**src/rtl/alu_pkg.sv**
```systemverilog
// Shared definitions for the ALU arbiter: op codes, FSM state encoding and
// datapath width.
package alu_pkg;

  localparam int DATA_W = 32;

  typedef enum logic [1:0] {
    ALU_ADD = 2'b00,
    ALU_SUB = 2'b01,
    ALU_OR  = 2'b10,
    ALU_ILL = 2'b11
  } alu_op_e;

  typedef enum logic [1:0] {
    ST_IDLE = 2'b00,
    ST_WAIT = 2'b01,
    ST_RESP = 2'b10
  } arb_state_e;

  function automatic logic is_illegal(input logic [1:0] ctrl);
    return (ctrl == ALU_ILL);
  endfunction

endpackage

```
**src/rtl/alu_rr_pick.sv**
```systemverilog
// Two-way round-robin pick: on contention the requester that was not served
// last wins; a lone requester always wins.
module alu_rr_pick
  import alu_pkg::*;
(
  input  logic valid0_i,
  input  logic valid1_i,
  input  logic last_i,
  output logic grant_o,
  output logic any_o
);

  // Grant index selection
  always_comb begin
    grant_o = 1'b0;
    if (valid0_i && valid1_i) begin
      grant_o = ~last_i;
    end else if (valid1_i) begin
      grant_o = 1'b1;
    end else begin
      grant_o = 1'b0;
    end
  end

  assign any_o = valid0_i | valid1_i;

endmodule

```
**src/rtl/alu_arbiter.sv**
```systemverilog
// Shares one registered-latency ALU between two valid/ready requesters and
// returns each result, tagged with the requester id, on a single response port.
module alu_arbiter
  import alu_pkg::*;
#(
  parameter int ALU_LAT = 1
) (
  input  logic              clk,
  input  logic              rst,
  input  logic              req0_valid,
  output logic              req0_ready,
  input  logic [DATA_W-1:0] req0_da,
  input  logic [DATA_W-1:0] req0_db,
  input  logic [1:0]        req0_ctrl,
  input  logic              req1_valid,
  output logic              req1_ready,
  input  logic [DATA_W-1:0] req1_da,
  input  logic [DATA_W-1:0] req1_db,
  input  logic [1:0]        req1_ctrl,
  output logic              rsp_valid,
  input  logic              rsp_ready,
  output logic              rsp_id,
  output logic [DATA_W-1:0] rsp_dc,
  output logic              rsp_zero,
  output logic              rsp_ovf,
  output logic              rsp_err,
  output logic [DATA_W-1:0] alu_da,
  output logic [DATA_W-1:0] alu_db,
  output logic [1:0]        alu_ctrl,
  input  logic [DATA_W-1:0] alu_dc,
  input  logic              alu_zero,
  input  logic              alu_ovf
);

  localparam int CNT_W = $clog2(ALU_LAT + 1);

  arb_state_e        state_q, state_d;
  logic [CNT_W-1:0]  cnt_q, cnt_d;
  logic              last_q, last_d;
  logic              id_q, id_d;
  logic              err_q, err_d;
  logic [DATA_W-1:0] alu_da_q, alu_da_d;
  logic [DATA_W-1:0] alu_db_q, alu_db_d;
  logic [1:0]        alu_ctrl_q, alu_ctrl_d;
  logic              rsp_valid_q, rsp_valid_d;
  logic              rsp_id_q, rsp_id_d;
  logic [DATA_W-1:0] rsp_dc_q, rsp_dc_d;
  logic              rsp_zero_q, rsp_zero_d;
  logic              rsp_ovf_q, rsp_ovf_d;
  logic              rsp_err_q, rsp_err_d;

  logic              grant;
  logic              any_valid;
  logic              sel_valid;
  logic [DATA_W-1:0] sel_da;
  logic [DATA_W-1:0] sel_db;
  logic [1:0]        sel_ctrl;
  logic              accept;

  alu_rr_pick u_pick (
    .valid0_i (req0_valid),
    .valid1_i (req1_valid),
    .last_i   (last_q),
    .grant_o  (grant),
    .any_o    (any_valid)
  );

  assign sel_valid = grant ? req1_valid : req0_valid;
  assign sel_da    = grant ? req1_da    : req0_da;
  assign sel_db    = grant ? req1_db    : req0_db;
  assign sel_ctrl  = grant ? req1_ctrl  : req0_ctrl;
  assign accept    = (state_q == ST_IDLE) && any_valid && sel_valid;

  assign req0_ready = (state_q == ST_IDLE) && !grant && req0_valid;
  assign req1_ready = (state_q == ST_IDLE) &&  grant && req1_valid;

  // Next-state, counter and datapath register updates
  always_comb begin
    state_d     = state_q;
    cnt_d       = cnt_q;
    last_d      = last_q;
    id_d        = id_q;
    err_d       = err_q;
    alu_da_d    = alu_da_q;
    alu_db_d    = alu_db_q;
    alu_ctrl_d  = alu_ctrl_q;
    rsp_valid_d = rsp_valid_q;
    rsp_id_d    = rsp_id_q;
    rsp_dc_d    = rsp_dc_q;
    rsp_zero_d  = rsp_zero_q;
    rsp_ovf_d   = rsp_ovf_q;
    rsp_err_d   = rsp_err_q;

    case (state_q)
      ST_IDLE: begin
        if (accept) begin
          id_d    = grant;
          last_d  = grant;
          cnt_d   = CNT_W'(ALU_LAT);
          err_d   = is_illegal(sel_ctrl);
          state_d = ST_WAIT;
          // An illegal op leaves the ALU inputs on the previous operation.
          if (!is_illegal(sel_ctrl)) begin
            alu_da_d   = sel_da;
            alu_db_d   = sel_db;
            alu_ctrl_d = sel_ctrl;
          end else begin
            alu_da_d   = alu_da_q;
            alu_db_d   = alu_db_q;
            alu_ctrl_d = alu_ctrl_q;
          end
        end else begin
          state_d = ST_IDLE;
        end
      end
      ST_WAIT: begin
        if (cnt_q == {CNT_W{1'b0}}) begin
          rsp_valid_d = 1'b1;
          rsp_id_d    = id_q;
          state_d     = ST_RESP;
          if (err_q) begin
            rsp_dc_d   = {DATA_W{1'b0}};
            rsp_zero_d = 1'b0;
            rsp_ovf_d  = 1'b0;
            rsp_err_d  = 1'b1;
          end else begin
            rsp_dc_d   = alu_dc;
            rsp_zero_d = alu_zero;
            rsp_ovf_d  = alu_ovf;
            rsp_err_d  = 1'b0;
          end
        end else begin
          cnt_d = cnt_q - CNT_W'(1);
        end
      end
      ST_RESP: begin
        if (rsp_ready) begin
          rsp_valid_d = 1'b0;
          state_d     = ST_IDLE;
        end else begin
          state_d = ST_RESP;
        end
      end
      default: begin
        state_d = ST_IDLE;
      end
    endcase
  end

  // State and output registers
  always_ff @(posedge clk or posedge rst) begin
    if (rst) begin
      state_q     <= ST_IDLE;
      cnt_q       <= {CNT_W{1'b0}};
      last_q      <= 1'b1;
      id_q        <= 1'b0;
      err_q       <= 1'b0;
      alu_da_q    <= {DATA_W{1'b0}};
      alu_db_q    <= {DATA_W{1'b0}};
      alu_ctrl_q  <= 2'b00;
      rsp_valid_q <= 1'b0;
      rsp_id_q    <= 1'b0;
      rsp_dc_q    <= {DATA_W{1'b0}};
      rsp_zero_q  <= 1'b0;
      rsp_ovf_q   <= 1'b0;
      rsp_err_q   <= 1'b0;
    end else begin
      state_q     <= state_d;
      cnt_q       <= cnt_d;
      last_q      <= last_d;
      id_q        <= id_d;
      err_q       <= err_d;
      alu_da_q    <= alu_da_d;
      alu_db_q    <= alu_db_d;
      alu_ctrl_q  <= alu_ctrl_d;
      rsp_valid_q <= rsp_valid_d;
      rsp_id_q    <= rsp_id_d;
      rsp_dc_q    <= rsp_dc_d;
      rsp_zero_q  <= rsp_zero_d;
      rsp_ovf_q   <= rsp_ovf_d;
      rsp_err_q   <= rsp_err_d;
    end
  end

  assign alu_da    = alu_da_q;
  assign alu_db    = alu_db_q;
  assign alu_ctrl  = alu_ctrl_q;
  assign rsp_valid = rsp_valid_q;
  assign rsp_id    = rsp_id_q;
  assign rsp_dc    = rsp_dc_q;
  assign rsp_zero  = rsp_zero_q;
  assign rsp_ovf   = rsp_ovf_q;
  assign rsp_err   = rsp_err_q;

endmodule
```
**config.mk**
```make
export PLATFORM = ihp-sg13g2
export DESIGN_NAME = alu_arbiter
export DESIGN_NICKNAME = d
export VERILOG_FILES = /design/src/rtl/alu_pkg.sv /design/src/rtl/alu_rr_pick.sv /design/src/rtl/alu_arbiter.sv
export SDC_FILE = /design/constraint.sdc
export NUM_CORES = 1
export LEC_CHECK = 0
export BUFFER_PORTS_ARGS = -buffer_cell sg13g2_buf_2
export CORE_MARGIN = 35
export CORE_UTILIZATION = 35
export DETAILED_ROUTE_END_ITERATION = 10
export MAX_ROUTING_LAYER = Metal4
export SYNTH_ARGS = -nofsm -noshare
export SYNTH_HDL_FRONTEND = slang
export SYNTH_SLANG_ARGS = --single-unit
```
**constraint.sdc**
```tcl
create_clock -name clk -period 2.6 [get_ports clk]
set_input_delay 0 -clock clk [delete_from_list [all_inputs] [get_ports clk]]
set_output_delay 0 -clock clk [all_outputs]
set_load 0.05 [all_outputs]
```
==> results_tabular.tex, run 1 <==
\begin{tabular}{lr}
\hline
Metric & Value \\
\hline
\multicolumn{2}{l}{\textbf{Worst setup path}} \\
\quad R2r setup slk & 0.77 ns \\
\quad Worst Setup Start Kind & primary input \\
\quad Capturing element type of the critical path & flip-flop \\
\quad Critical path capture point & alu\_db[24] \\
\quad Launching instance or port of the critical path & req0\_valid \\
\quad Worst r2r src & last\_q \\
\quad Worst reg2reg endpoint & alu\_db[24] \\
\quad Worst-case reg-to-reg path depth & 7 \\
\quad Class of the most critical setup path & primary input to flip-flop \\
\quad Arr. time, crit path & 2.05 ns \\
\quad Highest fanout seen on the critical path & 8 \\
\quad Data required time of the worst path & 2.79 ns \\
\multicolumn{2}{l}{\textbf{Detailed routing}} \\
\quad WL/cell & 36.7 microns \\
\quad Drc violations & 0 \\
\quad Metal3 wire len & 15,100 microns \\
\quad First-pass iteration count of the detailed router & 4 \\
\quad Metal4 routed WL & 1120 microns \\
\quad Routed via count & 5,092 \\
\quad Total Wirelength & 33,100 microns \\
\quad Number of DRC markers after the initial detailed-route iteration & 277 \\
\quad Post-route Metal2 wirelength & 16,900 microns \\
\quad Number of routed nets with antenna violations & 0 \\
\quad Vias per cell & 5.64 \\
\multicolumn{2}{l}{\textbf{Clock network}} \\
\quad TritonCTS clock tree & built \\
\quad CTS Sinks & 109 \\
\quad H-tree Lvls & 4 \\
\quad Clock transition at the registers of the reported paths & 0.03 ns \\
\quad Number of setup buffers added after CTS & 0 \\
\quad Clock buffer count from CTS & 17 \\
\quad Clk Latency, worst-skew pair & 0.30 ns \\
\quad Maximum number of buffers from clock root to sink & 2 \\
\quad Clock root cell & buf\_8 \\
\multicolumn{2}{l}{\textbf{STA}} \\
\quad Final Critical Period & 1.86 ns \\
\quad Max-fanout violation count & 1 \\
\quad Headroom to the max-slew limit & 0.863 \\
\quad Number of failing setup endpoints in the final timing report & 0 \\
\quad Total count of hold-check failures in the final report & 1 \\
\quad Max-slew violations & 0 \\
\quad RSZ-0062 raised after global routing & false \\
\quad Hold Slack & -0.00126 ns \\
\quad Total negative setup slack & 0 ns \\
\quad Measured slew at the worst slew-check pin & 0.345 ns \\
\quad Final setup skew & 0.00683 ns \\
\quad Final clock period utilization by the worst path & 0.715 \\
\quad Achievable frequency & 538 MHz \\
\multicolumn{2}{l}{\textbf{Yosys}} \\
\quad Avg Synthesized Cell Area & 23.3 sq um \\
\quad Count of synthesis-stage warnings from yosys & 1 \\
\quad Post-synthesis sequential area ratio & 0.542 \\
\quad Synthesized instance count & 422 \\
\quad Nets in the synthesized netlist & 593 \\
\quad Flip-flop cell with the highest count after synthesis & dfrbpq\_1 \\
\quad Synth unique cells & 27 \\
\quad Netlist Area Pre-Place & 9840 sq um \\
\quad Register bit count reported by yosys & 109 \\
\multicolumn{2}{l}{\textbf{Placed design}} \\
\quad Number of buffers inserted by port buffering & 275 \\
\quad HPWL reported at the end of detailed placement & 24,500 microns \\
\quad Placer's final routability congestion estimate & 0.788 \\
\quad Area of placed instances & 12,000 sq um \\
\multicolumn{2}{l}{\textbf{Floorplan}} \\
\quad Overall die width & 238 microns \\
\quad N\_taps & 0 \\
\quad Number of top-level pins & 276 \\
\quad Placeable Area & 27,200 sq um \\
\quad Area enclosed by the die boundary & 56,500 sq um \\
\quad Die height & 238 microns \\
\quad Effective utilization at floorplan & 0.361 \\
\quad Cell Rows & 43 \\
\multicolumn{2}{l}{\textbf{Pwr}} \\
\quad Proportion of total power due to net switching & 0.338 \\
\quad LEAKAGE & 909 nW \\
\quad Power share of the sequential group & 0.421 \\
\quad Share of power burned in combinational logic & 0.418 \\
\quad Net switching power of the design & 2.95 mW \\
\quad Clock network power share & 0.161 \\
\quad Maximum ir drop on the vdd rail & 4.92 mV \\
\quad Power per cell area & 563 nW/um\^{}2 \\
\quad Int Power & 5.76 mW \\
\multicolumn{2}{l}{\textbf{Cells and area}} \\
\quad Total area of sequential cells & 5340 sq um \\
\quad Total area of multi-input combinational cells & 3760 sq um \\
\quad Final Instance Area & 15,500 sq um \\
\quad Diode insertion count for antenna repair & 0 \\
\quad Final nets & 1,073 \\
\quad Area overhead of the layout relative to synthesis & 57.2\% \\
\quad Fraction of final layout cells with drive strength greater than 1 & 0.401 \\
\quad Share of the core filled with cells & 0.568 \\
\quad Fill cell total of the finished layout & 1,315 \\
\multicolumn{2}{l}{\textbf{Outcome}} \\
\quad Status & finished, violations left \\
\quad Failing checks & hold timing, fanout limit \\
\multicolumn{2}{l}{\textbf{Global routing}} \\
\quad Grt ovf & 0 \\
\quad Metal4 usage in global routing & 0.00142 \\
\quad Global Route Metal2 Usage & 0.176 \\
\quad Overall Global Routing Usage & 0.101 \\
\quad Via count of the first global-routing pass & 5,359 \\
\quad Metal3 Track Usage GR & 0.122 \\
\quad Pin count of the biggest net entering global routing & 17 \\
\quad GRT busiest layer & Metal2 \\
\quad Wire length of the first global-routing pass & 45,300 microns \\
\quad Number of antenna violations at the first check in global routing & 0 \\
\multicolumn{2}{l}{\textbf{Worst hold path}} \\
\quad Number of cells traversed by the worst hold path & 3 \\
\quad Type of the worst min-delay path & primary input to flip-flop \\
\multicolumn{2}{l}{\textbf{Job}} \\
\quad \# Max-Cap Violations & 0 \\
\hline
\end{tabular}
cell usage after synthesis (2+ instances only):
| library cell | number | area share |
|---|---|---|
| a21oi_1 | 4 | 0.0037 |
| or2_2 | 2 | 0.0022 |
| a21o_1 | 2 | 0.0026 |
| or2_1 | 2 | 0.0018 |
| dfrbpq_1 | 109 | 0.54 |
| nor3_2 | 2 | 0.0033 |
| inv_1 | 8 | 0.0044 |
| nand2_1 | 39 | 0.029 |
| nor3_1 | 4 | 0.0037 |
| nand2b_1 | 36 | 0.033 |
| mux2_1 | 73 | 0.13 |
| buf_16 | 8 | 0.037 |
| buf_2 | 6 | 0.0055 |
| nor2_2 | 2 | 0.0022 |
| buf_1 | 6 | 0.0044 |
| a22oi_1 | 2 | 0.0022 |
| buf_8 | 10 | 0.024 |
| nor2_1 | 4 | 0.0029 |
| o21ai_1 | 38 | 0.035 |
| mux2_2 | 58 | 0.12 |
through the flow:
step                hold WS [ns]  std cells  setup slack (ns)  power (mW)
global placement           0.166        720              1.13        7.01
finish                  -0.00126        903             0.741        8.71
floorplan                 0.0810        422             0.520        6.18
CTS                      -0.0121        889             0.788        8.70
global route           -0.000273        903             0.676        9.08
detailed placement         0.157        720              1.06        7.07
worst min-delay path by stage:
stage / startpoint / end / slack [ns]
2_1_floorplan: rsp_ready / state_q[1] / 0.08
3_3_place_gp: rsp_ready / state_q[1] / 0.17
3_5_place_dp: rsp_ready / state_q[1] / 0.16
4_1_cts: req1_da[22] / alu_da[22] / -0.01
5_1_grt: req1_da[11] / alu_da[11] / -0.0003
6_report: req1_da[11] / alu_da[11] / -0.001
worst max-delay path, cell delays in order:
cell and delay [ns]:
dlygate4sd3_1 0.37, buf_2 0.11, nor2b_2 0.12, nor2_2 0.18
buf_1 0.26, buf_1 0.27, mux2_2 0.23, dlygate4sd3_1 0.39
mux2_1 0.12
routing by layer:
metal	vias up	part of all wire
Metal1	2502	-
Metal2	2416	0.51
Metal3	174	0.45
Metal4	0	0.034
Metal5	-	0
cell families after synthesis:
kind of cell	Yosys count	synth area share
flip-flops	109	0.542
AND/OR/NAND/NOR	97	0.0852
AO/OA/AOI/OAI	47	0.0450
buffers and inverters	38	0.0752
multiplexers	131	0.252
power groups by stage:
stage	registers [mW]	logic (mW)	clock network [mW]
after floorplan	4.83	1.35	0
after global placement	3.67	3.35	0
after detailed placement	3.67	3.40	0
after CTS	3.67	3.61	1.42
after global routing	3.74	3.84	1.49
final	3.67	3.64	1.40
placed cells by master, fill, tap and decap left out:
| cell | synthesis | final |
|---|---|---|
| nand2_1 | 39 | 39 |
| nor2b_1 | 1 | 1 |
| nor2b_2 | 1 | 1 |
| nand3_1 | 1 | 1 |
| nand2b_1 | 36 | 36 |
| buf_8 | 10 | 2 |
| a22oi_1 | 2 | 2 |
| a21o_1 | 2 | 2 |
| a21oi_1 | 4 | 4 |
| nor3_1 | 4 | 4 |
| buf_2 | 6 | 277 |
| dfrbpq_1 | 109 | 109 |
| buf_1 | 6 | 50 |
| nand2b_2 | 1 | 1 |
| dlygate4sd3_1 | 0 | 163 |
| inv_1 | 8 | 11 |
| nor2_2 | 2 | 2 |
| a221oi_1 | 1 | 1 |
| or2_2 | 2 | 2 |
| mux2_1 | 73 | 73 |
| or2_1 | 2 | 2 |
| nand2_2 | 1 | 1 |
| buf_16 | 8 | 16 |
| o21ai_1 | 38 | 38 |
| mux2_2 | 58 | 58 |
| nand3b_1 | 1 | 1 |
| nor3_2 | 2 | 2 |
| nor2_1 | 4 | 4 |
state kept, by name, summed over array words and instances (netlist names):
signal and flops:
alu_ctrl 2, alu_da 32, alu_db 32, cnt_q 1, err_q 1, id_q 1
last_q 1, rsp_dc 32, rsp_err 1, rsp_id 1, rsp_ovf 1, rsp_valid 1
rsp_zero 1, state_q 2
repair_timing:
action,CTS,global route
hold buffers,149,14
resized for setup,0,0
hold endpoints to repair,100,7
area by class of cell:
class	count	area share
clock buffer	17	0.0484
timing repair buffer	491	0.359
multi-input combinational	275	0.243
sequential	109	0.345
clock inverter	3	0.00106
inverter	8	0.00281
Note: power is estimated with default switching activity, not from simulation.
==> run 2: changes to the inputs <==
==> constraint.sdc (replaced) <==
create_clock -name clk -period 1.57 [get_ports clk]
set_input_delay 0 -clock clk [delete_from_list [all_inputs] [get_ports clk]]
set_output_delay 0 -clock clk [all_outputs]
set_load 0.05 [all_outputs]
==> run 2 against run 1 <==
The run ends with fanout limit unresolved. Total power rose by 66%. Register-to-register slack got worse by 0.67 ns. Non-clock buffer count rose by 9. Worst setup slack got worse by 0.66 ns. Count of clock-buffer cells in the layout did not move. Sequential power rose by 65%. First-iteration DRC count fell by 0.36%. Combinational power rose by 67%. Die area did not move. Sequential share of layout area fell by 0.24 points. Largest cell class unchanged.
==> results_tabular.tex, run 2 (synthesized netlist as in run 1, its figures left out) <==
\begin{tabular}{lr}
\hline
Metric & Value \\
\hline
\multicolumn{2}{l}{\textbf{Outcome}} \\
\quad Status & finished, violations left \\
\quad Failing checks & fanout limit \\
\multicolumn{2}{l}{\textbf{Cells and area}} \\
\quad Diode insertion count for antenna repair & 0 \\
\quad Total area of multi-input combinational cells & 3760 sq um \\
\quad Total area of sequential cells & 5340 sq um \\
\quad Fraction of final layout cells with drive strength greater than 1 & 0.417 \\
\quad Highest-count cells in the layout ignoring fill and taps & 287 x buf\_2, 158 x dlygate4sd3\_1, 109 x dfrbpq\_1, 73 x mux2\_1, 58 x mux2\_2 \\
\quad Fill cell total of the finished layout & 1,342 \\
\quad Final nets & 1,082 \\
\quad Most frequent standard cell in the layout excluding fill and tap cells & buf\_2 \\
\quad Area overhead of the layout relative to synthesis & 58.3\% \\
\multicolumn{2}{l}{\textbf{Pwr}} \\
\quad Power per cell area & 928 nW/um\^{}2 \\
\quad Maximum ir drop on the vdd rail & 9.67 mV \\
\quad Power share of the sequential group & 0.420 \\
\quad Net switching power of the design & 4.89 mW \\
\quad LEAKAGE & 898 nW \\
\quad Share of power burned in combinational logic & 0.420 \\
\quad Int Power & 9.57 mW \\
\quad Proportion of total power due to net switching & 0.338 \\
\quad Clock network power share & 0.160 \\
\multicolumn{2}{l}{\textbf{Worst setup path}} \\
\quad Worst-case reg-to-reg path depth & 7 \\
\quad Arr. time, crit path & 1.67 ns \\
\quad Data required time of the worst path & 1.75 ns \\
\quad R2r setup slk & 0.10 ns \\
\quad Worst Setup Start Kind & primary input \\
\quad Critical Path Max Stage Delay & 0.40 ns \\
\quad Worst reg2reg endpoint & alu\_da[5] \\
\quad Capturing element type of the critical path & flip-flop \\
\quad Critical path's slowest cell & dlygate4sd3\_1 \\
\quad Worst r2r src & state\_q[0] \\
\quad Class of the most critical setup path & primary input to flip-flop \\
\quad Highest fanout seen on the critical path & 7 \\
\quad Cell chain of the critical path & dlygate4sd3\_1 > buf\_2 > nor2b\_2 > nor2\_2 > buf\_2 > buf\_4 > mux2\_2 > dlygate4sd3\_1 > mux2\_1 \\
\multicolumn{2}{l}{\textbf{Detailed routing}} \\
\quad Number of routed nets with antenna violations & 0 \\
\quad Post-route Metal2 wirelength & 17,400 microns \\
\quad WL/cell & 37.0 microns \\
\quad Drc violations & 0 \\
\quad Number of DRC markers after the initial detailed-route iteration & 276 \\
\quad Metal4 routed WL & 1060 microns \\
\quad First-pass iteration count of the detailed router & 4 \\
\quad Vias per cell & 5.57 \\
\quad Total Wirelength & 33,700 microns \\
\quad Routed via count & 5,080 \\
\quad Topmost layer with routed signal wires & Metal4 \\
\quad Metal3 wire len & 15,300 microns \\
\multicolumn{2}{l}{\textbf{Worst hold path}} \\
\quad Worst Min Path Start & req0\_da[8] \\
\quad Hold EP & alu\_da[8] \\
\quad Number of cells traversed by the worst hold path & 3 \\
\quad Type of the worst min-delay path & primary input to flip-flop \\
\multicolumn{2}{l}{\textbf{Clock network}} \\
\quad Clk Latency, worst-skew pair & 0.30 ns \\
\quad Clock buffer count from CTS & 17 \\
\quad CTS Sinks & 109 \\
\quad Clock root cell & buf\_8 \\
\quad Clock transition at the registers of the reported paths & 0.03 ns \\
\quad Maximum number of buffers from clock root to sink & 2 \\
\quad H-tree Lvls & 4 \\
\quad TritonCTS clock tree & built \\
\multicolumn{2}{l}{\textbf{Global routing}} \\
\quad Via count of the first global-routing pass & 5,449 \\
\quad Pin count of the biggest net entering global routing & 17 \\
\quad Number of antenna violations at the first check in global routing & 0 \\
\quad Overall Global Routing Usage & 0.101 \\
\quad Wire length of the first global-routing pass & 45,400 microns \\
\quad Grt ovf & 0 \\
\multicolumn{2}{l}{\textbf{STA}} \\
\quad Headroom to the max-slew limit & 0.905 \\
\quad Slack of the critical path & 0.0851 ns \\
\quad Final clock period utilization by the worst path & 0.946 \\
\quad Number of failing setup endpoints in the final timing report & 0 \\
\quad Measured slew at the worst slew-check pin & 0.239 ns \\
\quad Final setup skew & 0.00556 ns \\
\quad Total count of hold-check failures in the final report & 0 \\
\quad Max-fanout violation count & 1 \\
\quad RSZ-0062 raised after global routing & false \\
\quad Achievable frequency & 673 MHz \\
\quad Total negative setup slack & 0 ns \\
\quad Final Critical Period & 1.48 ns \\
\quad Max-slew violations & 0 \\
\multicolumn{2}{l}{\textbf{Placed design}} \\
\quad Worst setup slack before clock tree synthesis & 0.230 ns \\
\quad Number of buffers inserted by port buffering & 275 \\
\quad Placer's final routability congestion estimate & 0.787 \\
\quad HPWL reported at the end of detailed placement & 24,700 microns \\
\multicolumn{2}{l}{\textbf{Floorplan}} \\
\quad Cell Rows & 43 \\
\quad Effective utilization at floorplan & 0.361 \\
\quad Overall die width & 238 microns \\
\quad Placeable Area & 27,200 sq um \\
\quad Area enclosed by the die boundary & 56,500 sq um \\
\quad N\_taps & 0 \\
\quad Number of top-level pins & 276 \\
\quad Die height & 238 microns \\
\multicolumn{2}{l}{\textbf{Job}} \\
\quad \# Max-Cap Violations & 0 \\
\hline
\end{tabular}
## run 2: cell types whose count changed in the layout (fill, tap and decap cells not counted), sizes merged
cell         delta
dlygate4sd3     -5
buf            +14
## run 2: what timing repair did
item	4_1_cts	5_1_grt
endpoints found under the hold margin	102	7
hold buffers	151	7
gates resized for setup	0	3
setup buffers	0	3
setup endpoints to repair	0	8
## run 2: worst max-delay path by stage
stage / start / to / slack (ns) / cells after the start
floorplan: state_q[0] / id_q / 0.33 / 4
global placement: state_q[0] / alu_db[16] / 0.28 / 7
detailed placement: state_q[0] / alu_db[0] / 0.23 / 7
CTS: req0_valid / alu_da[5] / 0.008 / 9
global route: state_q[1] / alu_da[5] / 0.01 / 7
finish: req0_valid / alu_da[31] / 0.09 / 9
## run 2: per-stage QoR
step           power, mW  cells  cell area [sq um]   util  hold WS (ns)
3_3_place_gp        11.7    731              12200  0.448         0.169
5_1_grt             15.0    912              15600  0.572      0.000785
3_5_place_dp        11.8    731              12200  0.448         0.155
6_report            14.5    912              15600  0.572        0.0101
4_1_cts             14.5    902              15400  0.567       -0.0155
2_1_floorplan       10.2    422               9840      -        0.0810
## run 2: area by class of cell
type                    instances  share of cell area
repair buffers                500               0.364
flip-flops and latches        109               0.343
multi-input cells             275               0.241
clock buffers                  17              0.0481
inverters                       8             0.00291
clock inverters                 3             0.00105
## run 2: routing by layer
layer	global-route usage	vias to the layer above
Metal3	0.125	134
Metal5	-	-
Metal4	0.00127	0
Metal1	-	2521
Metal2	0.172	2425
## run 2: critical path, delay by kind of cell
family	cells	cell delay (ns)
buffers and inverters	5	1.11
muxes	2	0.31
and+or+nand+nor	2	0.26
## run 2: power groups by stage
stage / logic [mW] / clock network [mW] / registers, mW
after floorplan: 2.24 / 0 / 7.98
after global placement: 5.63 / 0 / 6.07
after detailed placement: 5.71 / 0 / 6.08
after CTS: 6.04 / 2.36 / 6.07
after global routing: 6.40 / 2.45 / 6.18
final: 6.08 / 2.31 / 6.07
